===== config.mk =====
export PLATFORM = ihp-sg13g2
export DESIGN_NAME = rs_syndrome_ctrl
export DESIGN_NICKNAME = d
export VERILOG_FILES = /design/src/rtl/rs_syndrome_ctrl.sv
export SDC_FILE = /design/constraint.sdc
export NUM_CORES = 1
export LEC_CHECK = 0
export CAP_MARGIN = 0
export CORE_MARGIN = 20
export CORE_UTILIZATION = 64
export CTS_BUF_LIST = sg13g2_buf_16
export DETAILED_ROUTE_END_ITERATION = 10
export DONT_BUFFER_PORTS = 1
export GPL_ROUTABILITY_DRIVEN = 1
export PLACE_DENSITY_LB_ADDON = 0.2
export SLEW_MARGIN = 20
export SYNTH_ARGS = -nofsm -noshare
export SYNTH_HDL_FRONTEND = slang
export SYNTH_SLANG_ARGS = --single-unit

===== constraint.sdc =====
create_clock -name iclk -period 2.35 [get_ports iclk]
set_input_delay 0.1175 -clock iclk [delete_from_list [all_inputs] [get_ports iclk]]
set_output_delay 0.1175 -clock iclk [all_outputs]
set_load 0.1 [all_outputs]

===== src/rtl/rs_syndrome_ctrl.sv =====
`default_nettype none
// ============================================================================
//  Module   : rs_syndrome_ctrl
//  Purpose  : Framed Reed-Solomon syndrome generator. Runs CHECK parallel
//             Horner accumulators (one constant GF multiply each), checks the
//             codeword length and hands the syndrome vector to the
//             key-equation solver through a valid/ack handshake.
//  Revision : 1.0  initial release
// ============================================================================
module rs_syndrome_ctrl #(
  parameter int M         = 8,    // symbol width
  parameter int IRRPOL    = 285,  // field generator polynomial
  parameter int N         = 255,  // codeword length in symbols
  parameter int CHECK     = 32,   // number of syndromes (2t)
  parameter int GEN_START = 0     // power of first generator root
) (
  input  logic               iclk,
  input  logic               ireset_n,
  input  logic               iclkena,
  input  logic               isop,
  input  logic               ieop,
  input  logic               ival,
  input  logic [M-1:0]       idat,
  output logic               ordy,
  output logic               osyn_val,
  output logic [CHECK*M-1:0] osyn,
  output logic               osyn_zero,
  output logic               oerr_len,
  input  logic               iack
);

  localparam int CW = $clog2(N + 1);
  localparam int W  = CHECK * M;

  localparam logic [M-1:0]  c_poly    = IRRPOL[M-1:0];
  localparam int            c_order   = (1 << M) - 1;
  localparam logic [CW-1:0] c_cnt_max = '1;
  localparam logic [CW-1:0] c_len     = CW'(N);

  typedef enum logic [1:0] {
    ST_IDLE = 2'd0,
    ST_ACC  = 2'd1,
    ST_HOLD = 2'd2
  } state_t;

  // GF(2^M) multiply, shift-and-add with reduction by the field polynomial
  function automatic logic [M-1:0] gf_mult(input logic [M-1:0] a, input logic [M-1:0] b);
    logic [M-1:0] p;
    logic [M-1:0] x;
    p = '0;
    x = a;
    for (int i = 0; i < M; i++) begin
      if (b[i]) p = p ^ x;
      x = x[M-1] ? ((x << 1) ^ c_poly) : (x << 1);
    end
    return p;
  endfunction

  // alpha^e, evaluated at elaboration time for the per-syndrome root constants
  function automatic logic [M-1:0] gf_pow(input int e);
    logic [M-1:0] r;
    int           ee;
    ee = e % c_order;
    r  = M'(1);
    for (int i = 0; i < ee; i++) r = gf_mult(r, M'(2));
    return r;
  endfunction

  state_t        state_q, state_d;
  logic [W-1:0]  acc_q, acc_d;
  logic [CW-1:0] cnt_q, cnt_d;
  logic          ovf_q, ovf_d;     // sticky: frame ran past the counter ceiling
  logic [W-1:0]  osyn_q, osyn_d;
  logic          osyn_val_q, osyn_val_d;
  logic          osyn_zero_q, osyn_zero_d;
  logic          oerr_len_q, oerr_len_d;

  logic          w_accept;
  logic          w_start;
  logic          w_step;
  logic          w_leave;
  logic [W-1:0]  w_acc_upd;
  logic [W-1:0]  w_acc_new;
  logic [CW-1:0] w_cnt_new;
  logic          w_ovf_new;

  // ready unless a result is parked and not being acknowledged this cycle
  assign ordy     = (state_q != ST_HOLD) | iack;
  assign w_accept = iclkena & ival & ordy;

  // one Horner step per syndrome: S_j * alpha^(GEN_START+j) + idat
  for (genvar j = 0; j < CHECK; j++) begin : g_syn
    localparam logic [M-1:0] c_root = gf_pow(GEN_START + j);
    assign w_acc_upd[j*M +: M] = gf_mult(acc_q[j*M +: M], c_root) ^ idat;
  end

  // frame sequencing, accumulator and result next-state
  always_comb begin
    state_d     = state_q;
    acc_d       = acc_q;
    cnt_d       = cnt_q;
    ovf_d       = ovf_q;
    osyn_d      = osyn_q;
    osyn_val_d  = osyn_val_q;
    osyn_zero_d = osyn_zero_q;
    oerr_len_d  = oerr_len_q;
    w_start     = 1'b0;
    w_step      = 1'b0;
    w_leave     = 1'b0;

    if (iclkena) begin
      case (state_q)
        ST_IDLE: begin
          w_start = w_accept & isop;
        end
        ST_ACC: begin
          w_start = w_accept & isop;
          w_step  = w_accept & ~isop;
        end
        ST_HOLD: begin
          w_leave = iack;
          w_start = iack & w_accept & isop;
        end
        default: begin
          w_leave = 1'b1;
        end
      endcase
    end

    w_acc_new = w_start ? {CHECK{idat}} : w_acc_upd;
    w_cnt_new = w_start ? CW'(1) : ((cnt_q == c_cnt_max) ? cnt_q : cnt_q + CW'(1));
    w_ovf_new = w_start ? 1'b0 : (ovf_q | (cnt_q == c_cnt_max));

    if (w_leave) begin
      state_d    = ST_IDLE;
      osyn_val_d = 1'b0;
    end

    if (w_start || w_step) begin
      acc_d   = w_acc_new;
      cnt_d   = w_cnt_new;
      ovf_d   = w_ovf_new;
      state_d = ieop ? ST_HOLD : ST_ACC;
      if (ieop) begin
        osyn_d      = w_acc_new;
        osyn_zero_d = ~|w_acc_new;
        oerr_len_d  = (w_cnt_new != c_len) | w_ovf_new;
        osyn_val_d  = 1'b1;
      end
    end
  end

  // state and result registers, asynchronously cleared
  always_ff @(posedge iclk or negedge ireset_n) begin
    if (!ireset_n) begin
      state_q     <= ST_IDLE;
      acc_q       <= '0;
      cnt_q       <= '0;
      ovf_q       <= 1'b0;
      osyn_q      <= '0;
      osyn_val_q  <= 1'b0;
      osyn_zero_q <= 1'b0;
      oerr_len_q  <= 1'b0;
    end else begin
      state_q     <= state_d;
      acc_q       <= acc_d;
      cnt_q       <= cnt_d;
      ovf_q       <= ovf_d;
      osyn_q      <= osyn_d;
      osyn_val_q  <= osyn_val_d;
      osyn_zero_q <= osyn_zero_d;
      oerr_len_q  <= oerr_len_d;
    end
  end

  assign osyn      = osyn_q;
  assign osyn_val  = osyn_val_q;
  assign osyn_zero = osyn_zero_q;
  assign oerr_len  = oerr_len_q;

endmodule
`default_nettype wire


==> metrics.yaml, run 1 <==
status:
  outcome: "finished, violations left"
  failed_checks: "negative hold slack, max-fanout violations"
synthesis:
  synthDistinctLibCells: 39
  yosysTopAreaCell: "dfrbpq_1"
  avgSynthCellArea_sq_um: 15.6
  synth_flop_cell: "dfrbpq_1"
  yosysTopAreaCellShare_pct: 44.3
  synth_fp_nets: 3753
  ys_seq_elements: 526
  syn-cell-area_sq_um: 58200
  yosysSeqAreaShare_pct: 44.3
  yosys_warnings: 1
  synthTopCellsByArea: "dfrbpq_1 44%, xnor2_1 15%, o21ai_1 11%"
  syn_inst: 3738
clock_tree:
  cts-root-buf: "buf_16"
  htree_levels: 4
  worstSkewPairLatency_ns: 0.34
  path_clk_slew_ns: 0.03
  cts_tree: "built"
  clockBufferDepth: 3
  clock-sinks: 526
  numCtsBuffers: 83
final_layout:
  final_common_cell: "o21ai_1"
  diodes: 0
  syn_to_final_growth_pct: 7.08
  fillerInstances: 4104
  drive_above_1_share_pct: 4.58
  final_cell_mix: "712 x o21ai_1, 652 x nand2_1, 605 x xnor2_1"
  final_nets: 3891
  fin_util_pct: 69.3
floorplan:
  dieWidth_um: 341
  rows: 79
  die_area_sq_um: 117000
  initial_core_util_pct: 64.7
  tap-cell-count: 0
  core_sq_um: 89900
  die-height_um: 341
  ios: 275
sta:
  hold_viol: 19
  worst-slew-pin-transition_ns: 1.15
  drv_fanout: 3
  period_share_pct: 94.7
  setup_viol: 0
  whs_ns: -0.0664
  fmaxAchievable_mhz: 449
  period_needed_ns: 2.23
  slew_headroom_pct: 54.2
  worst_slack_ns: 0.125
  drv_slew: 0
  finalClockSkew_ns: 0.0119
global_routing:
  grt_start_max_net_pins: 527
  grt_first_pass_wirelength_um: 209000
  grt_pass1_vias: 26400
  grt_util_all_layers_pct: 15.6
  grt-ovfl-total: 0
  antenna_found_initial: 0
job:
  drv_cap: 0
placement:
  io_buffer_count: 0
  place_congestion: 0.544
  hpwl_um: 106000
  dp_slack_ns: 0.0457
worst_setup_path:
  critPathLaunchType: "register"
  setup.worst_path.class: "register to register"
  cp_num_buf_inv: 4
  endpoint_kind: "register"
  reg2reg_from: "state_q[0]$_DFFE_PN0P_"
  path_cells: "nand2b_2, a21oi_2, buf_8, buf_8, buf_2, buf_2, a21oi_1, o21ai_1, nand4_1, nor3_2, nand4_1, nor4_2, nand3_1, o21ai_1"
  cpMaxStageDelayCell: "nor4_2"
  critical_path.max_fanout: 8
  critPathTopFamily: "simple AND/OR/NAND/NOR gates"
  critPathRequiredTime_ns: 2.56
  cpPeakStageDelay_ns: 0.19
  startpoint: "state_q[0]$_DFFE_PN0P_"
  arrival_ns: 2.44
drt:
  vias_per_cell: 7.24
  drt_iter0_drc: 2410
  via_count: 28100
  ant_nets: 0
  dr.pass1.iters: 5
  wirelength_um: 145000
  metal3_length_um: 64200
  drc: 0
  wl_metal2_um: 66700
  dr_wl_metal4_um: 13100
  post_drt_wl_per_cell_um: 37.2
min_path:
  min_from: "idat[0]"
  min_path_type: "primary input to register"
pwr:
  design_power_total_mw: 58.0
  power.density_nw_per_um2: 931
  peakVddDrop_mv: 43.4
  p_leak_nw: 2170
## cells in the mapped netlist, types with 13 or more instances
cell,number
a21oi_1,57
xor2_1,111
nor3_1,29
buf_1,265
inv_1,31
buf_2,84
o21ai_1,712
nand3b_1,17
nor2_1,213
nand3_1,81
buf_8,14
nand4_1,45
dfrbpq_1,526
nand2b_1,44
buf_16,13
a22oi_1,112
buf_4,28
a21o_1,14
xnor2_1,605
nand2_1,652
## sequential cells by signal, indices dropped and copies added (netlist names)
signal / flops
osyn_zero: 1
cnt_q: 8
state_q: 2
osyn_val: 1
osyn: 256
oerr_len: 1
acc_q: 256
ovf_q: 1
## worst register-to-register path, stage delays in order, from the launching register on
cell and delay (ns):
dfrbpq_1 0.18, nand2b_2 0.13, a21oi_2 0.16, buf_8 0.15, buf_8 0.09, buf_2 0.14, buf_2 0.16, a21oi_1 0.05
o21ai_1 0.18, nand4_1 0.18, nor3_2 0.14, nand4_1 0.15, nor4_2 0.19, nand3_1 0.11, o21ai_1 0.10
## report_power, final
| group | switching, mW | internal [mW] | total (mW) |
|---|---|---|---|
| Combinational | 13.9 | 8.26 | 22.2 |
| Clock | 2.86 | 5.99 | 8.85 |
| Sequential | 9.36 | 17.6 | 27.0 |
## area by class of cell
| type | count | area (sq um) | share of cell area (%) |
|---|---|---|---|
| Clock buffer | 97 | 4400 | 7.06 |
| Clock inverter | 1 | 7.26 | 0.0117 |
| Inverter | 32 | 176 | 0.283 |
| Multi-Input combinational cell | 2776 | 28300 | 45.4 |
| Sequential cell | 526 | 25800 | 41.4 |
| Timing Repair Buffer | 457 | 3670 | 5.90 |
## metal layers
metal / global-route usage, % / share of wire, %
Metal5: 0.0321 / 0.45
Metal4: 1.64 / 9.0
Metal3: 25.0 / 44
Metal2: 37.2 / 46
## repair_timing
action	CTS	global route
setup buffers	0	10
hold buffers	11	4
resized for setup	0	13
setup endpoints to repair	0	1
hold endpoints to repair	42	11
## per-stage QoR
step                instances  cell area (sq um)  TNS (ns)
floorplan                3738              58200         0
global placement         3761              57400         0
detailed placement       3762              57400         0
CTS                      3871              62000         0
global route             3889              62300  -0.00622
finish                   3889              62300         0
## cell families (layout without fill, tap and decap cells)
group / after synthesis / after routing / share of synthesized area [%]
AO/OA/AOI/OAI: 902 / 902 / 14.6
AND/OR/NAND/NOR: 1146 / 1146 / 15.7
multiplexers: 12 / 12 / 0.409
buffers and inverters: 436 / 587 / 7.20
XOR/XNOR: 716 / 716 / 17.9
flip-flops: 526 / 526 / 44.3
## final timing paths
path                                          endpoint  cells after the start  slack, ns
worst max register to register   osyn_zero$_DFFE_PN0P_                     14       0.12
worst max-delay path             osyn_zero$_DFFE_PN0P_                     14       0.12
min in group asynchronous          osyn[7]$_DFFE_PN0P_                      1       0.43
worst min-delay path            acc_q[216]$_DFFE_PN0P_                      2      -0.07
max in group asynchronous       acc_q[159]$_DFFE_PN0P_                      2       0.65
worst min register to register  acc_q[210]$_DFFE_PN0P_                      2       0.29
No activity file was read; power rests on OpenSTA's default activity.
==> inputs of run 2 (changes only) <==
--- a/config.mk
+++ b/config.mk
@@ -5,6 +5,7 @@
 export SDC_FILE = /design/constraint.sdc
 export NUM_CORES = 1
 export LEC_CHECK = 0
+export ABC_AREA = 1
 export CAP_MARGIN = 0
 export CORE_MARGIN = 20
 export CORE_UTILIZATION = 64
==> metrics.yaml, run 2 <==
status:
  outcome: "finished, violations left"  # unchanged
  failed_checks: "max-capacitance violations, max-fanout violations"  # was negative hold slack, max-fanout violations
worst_setup_path:
  path_cells: "o21ai_1, nand2_2, buf_8, buf_1, buf_8, buf_8, buf_1, nand2_1, xnor2_1, nor2_1, nand2_1, nor2_2, nand2_1, nor2_2, nand2_1, nor2_2, nand2_2, nor2_2, nand2_2, nand2_2"  # was nand2b_2, a21oi_2, buf_8, buf_8, buf_2, buf_2, a21oi_1, o21ai_1, nand4_1, nor3_2, nand4_1, nor4_2, nand3_1, o21ai_1
  critPathLaunchType: "register"  # unchanged
  r2r_end: "osyn_zero$_DFFE_PN0P_"  # unchanged
  critical_path.max_fanout: 7  # was 8
  rrSetupSlack_ns: 0.21  # was 0.12 ns
  setup.worst_path.class: "register to register"  # unchanged
  cp_num_buf_inv: 5  # was 4
  critPathRequiredTime_ns: 2.57  # was 2.56 ns
  cpPeakStageDelay_ns: 0.21  # was 0.19 ns
  endpoint_kind: "register"  # unchanged
  arrival_ns: 2.35  # was 2.44 ns
  reg2reg_from: "state_q[1]$_DFFE_PN0P_"  # was state_q[0]$_DFFE_PN0P_
  ff2ff_path_depth: 20  # was 14
  critPathTopFamily: "simple AND/OR/NAND/NOR gates"  # unchanged
  cpMaxStageDelayCell: "dfrbpq_1"  # was nor4_2
drt:
  wirelength_um: 128000  # was 145000 um
  ant_nets: 0  # unchanged
  via_count: 26600  # was 28100
  dr.pass1.iters: 5  # unchanged
  metal3_length_um: 56600  # was 64200 um
  drc: 0  # unchanged
  dr_wl_metal4_um: 6750  # was 13100 um
  drt_iter0_drc: 1928  # was 2410
  wl_metal2_um: 64700  # was 66700 um
  post_drt_wl_per_cell_um: 32.2  # was 37.2 um
  vias_per_cell: 6.68  # was 7.24
placement:
  dp_slack_ns: 0.0126  # was 0.0457 ns
  io_buffer_count: 0  # unchanged
  place_congestion: 0.541  # was 0.544
  hpwl_um: 93600  # was 106000 um
floorplan:
  core_sq_um: 90700  # was 89900 sq um
  die_area_sq_um: 119000  # was 117000 sq um
  ios: 275  # unchanged
  dieWidth_um: 344  # was 341 um
  tap-cell-count: 0  # unchanged
  initial_core_util_pct: 65.4  # was 64.7%
  die-height_um: 344  # was 341 um
  rows: 79  # unchanged
synthesis:
  synthTopCellsByArea: "dfrbpq_1 43%, xnor2_1 13%, nand2_1 10%"  # was dfrbpq_1 44%, xnor2_1 15%, o21ai_1 11%
  synth_flop_cell: "dfrbpq_1"  # unchanged
  syn-cell-area_sq_um: 59300  # was 58200 sq um
  yosysTopAreaCellShare_pct: 43.5  # was 44.3%
  ys_top_cells_by_count: "813 x nand2_1, 541 x xnor2_1, 526 x dfrbpq_1"  # was 712 x o21ai_1, 652 x nand2_1, 605 x xnor2_1
  synth_fp_nets: 3919  # was 3753
  yosys_warnings: 1  # unchanged
  synth.most_common_cell: "nand2_1"  # was o21ai_1
  yosysSeqAreaShare_pct: 43.5  # was 44.3%
  avgSynthCellArea_sq_um: 15.2  # was 15.6 sq um
  ys_seq_elements: 526  # unchanged
  synthDistinctLibCells: 30  # was 39
  yosysTopAreaCell: "dfrbpq_1"  # unchanged
  syn_inst: 3904  # was 3738
clock_tree:
  cts_tree: "built"  # unchanged
  clock-sinks: 526  # unchanged
  numCtsBuffers: 83  # unchanged
  worstSkewPairLatency_ns: 0.35  # was 0.34 ns
  cts-root-buf: "buf_16"  # unchanged
  path_clk_slew_ns: 0.03  # about the same
  clockBufferDepth: 3  # unchanged
  htree_levels: 4  # unchanged
sta:
  hold_viol: 0  # was 19
  setup_viol: 0  # unchanged
  fmaxAchievable_mhz: 468  # was 449 MHz
  period_needed_ns: 2.14  # was 2.23 ns
  slew_headroom_pct: 21.3  # was 54.2%
  finalClockSkew_ns: 0.0188  # was 0.0119 ns
  drv_fanout: 3  # unchanged
  drv_slew: 0  # unchanged
  period_share_pct: 90.9  # was 94.7%
  worst-slew-pin-transition_ns: 1.97  # was 1.15 ns
  worst_slack_ns: 0.214  # was 0.125 ns
min_path:
  min_path_type: "primary input to register"  # unchanged
  min_from: "idat[0]"  # unchanged
  min_to: "acc_q[192]$_DFFE_PN0P_"  # was acc_q[216]$_DFFE_PN0P_
  holdPathStages: 2  # unchanged
job:
  drv_cap: 1  # was 0
final_layout:
  multi_input_area_sq_um: 29300  # was 28300 sq um
  drive_above_1_share_pct: 6.71  # was 4.58%
  syn_to_final_growth_pct: 6.05  # was 7.08%
  diodes: 0  # unchanged
  final_common_cell: "nand2_1"  # was o21ai_1
  seqCellArea_sq_um: 25800  # unchanged
  final_cell_mix: "810 x nand2_1, 541 x xnor2_1, 526 x dfrbpq_1"  # was 712 x o21ai_1, 652 x nand2_1, 605 x xnor2_1
  fillerInstances: 4173  # was 4104
  final_nets: 3984  # was 3891
global_routing:
  grt_util_all_layers_pct: 13.9  # was 15.6%
  grt_start_max_net_pins: 527  # unchanged
  grt_first_pass_wirelength_um: 192000  # was 209000 um
  grt-ovfl-total: 0  # unchanged
  grt_pass1_vias: 25700  # was 26400
  antenna_found_initial: 0  # unchanged
-- run 2: stage by stage --
| step | utilization, % | hold WS (ns) | TNS (ns) | cells | area (sq um) |
|---|---|---|---|---|---|
| after CTS | 69.1 | 0.00902 | 0 | 3965 | 62700 |
| after floorplan | - | 0.215 | 0 | 3904 | 59300 |
| after global placement | 64.1 | 0.279 | 0 | 3858 | 58100 |
| final | 69.3 | 0.00892 | 0 | 3982 | 62900 |
| after detailed placement | 64.1 | 0.289 | 0 | 3858 | 58100 |
| after global routing | 69.3 | 0.0180 | -0.00867 | 3982 | 62900 |
-- run 2: area by class of cell --
| class | count | share of cell area, % |
|---|---|---|
| repair buffers | 299 | 4.13 |
| clock inverters | 1 | 0.0115 |
| clock buffers | 97 | 7.00 |
| flip-flops and latches | 526 | 41.0 |
| inverters | 147 | 1.30 |
| multi-input cells | 2912 | 46.6 |
-- run 2: kinds of logic (layout without fill, tap and decap cells) --
group | count (synthesis) | after routing | synth area share, %
AOI/OAI and AO/OA | 436 | 436 | 6.69
xor gates and xnor gates | 660 | 660 | 16.2
buffers and inverters | 466 | 544 | 7.19
DFF | 526 | 526 | 43.5
muxes | 132 | 132 | 4.04
and+or+nand+nor | 1684 | 1684 | 22.5
-- run 2: routing by layer --
layer / vias up / GRT usage (%) / part of all wire, %
Metal4: 10 / 0.611 / 5.3
Metal5: - / 0 / 0.086
Metal3: 973 / 21.8 / 44
Metal1: 12900 / - / -
Metal2: 12700 / 34.3 / 50
-- run 2: worst max-delay path by stage --
stage,endpoint,depth (start not counted),from,slack (ns)
2_1_floorplan,osyn_zero$_DFFE_PN0P_,16,acc_q[78]$_DFFE_PN0P_,0.78
3_3_place_gp,osyn_zero$_DFFE_PN0P_,18,state_q[0]$_DFFE_PN0P_,0.03
3_5_place_dp,osyn_zero$_DFFE_PN0P_,18,state_q[0]$_DFFE_PN0P_,0.01
4_1_cts,osyn_zero$_DFFE_PN0P_,20,state_q[0]$_DFFE_PN0P_,0.04
5_1_grt,osyn_zero$_DFFE_PN0P_,19,state_q[0]$_DFFE_PN0P_,-0.009
6_report,osyn_zero$_DFFE_PN0P_,20,state_q[1]$_DFFE_PN0P_,0.21
-- run 2: worst register-to-register path: stages, from the launching register on --
cell and delay (ns):
dfrbpq_1 0.21, o21ai_1 0.08, nand2_2 0.05, buf_8 0.08
buf_1 0.15, buf_8 0.12, buf_8 0.08, buf_1 0.12
nand2_1 0.10, xnor2_1 0.18, nor2_1 0.09, nand2_1 0.09
nor2_2 0.13, nand2_1 0.12, nor2_2 0.09, nand2_1 0.07
nor2_2 0.07, nand2_2 0.06, nor2_2 0.06, nand2_2 0.05
nand2_2 0.03
-- run 2: what timing repair did --
action	4_1_cts	5_1_grt
setup endpoints to repair	1	1
setup buffers	3	14
hold endpoints to repair	9	16
gates resized for setup	1	12
hold buffers	6	2
pin swaps	1	9
Power of run 2 is left out: the tool's default activity adds up to more than one toggle a clock period on the data nets, which glitch-free logic cannot reach.
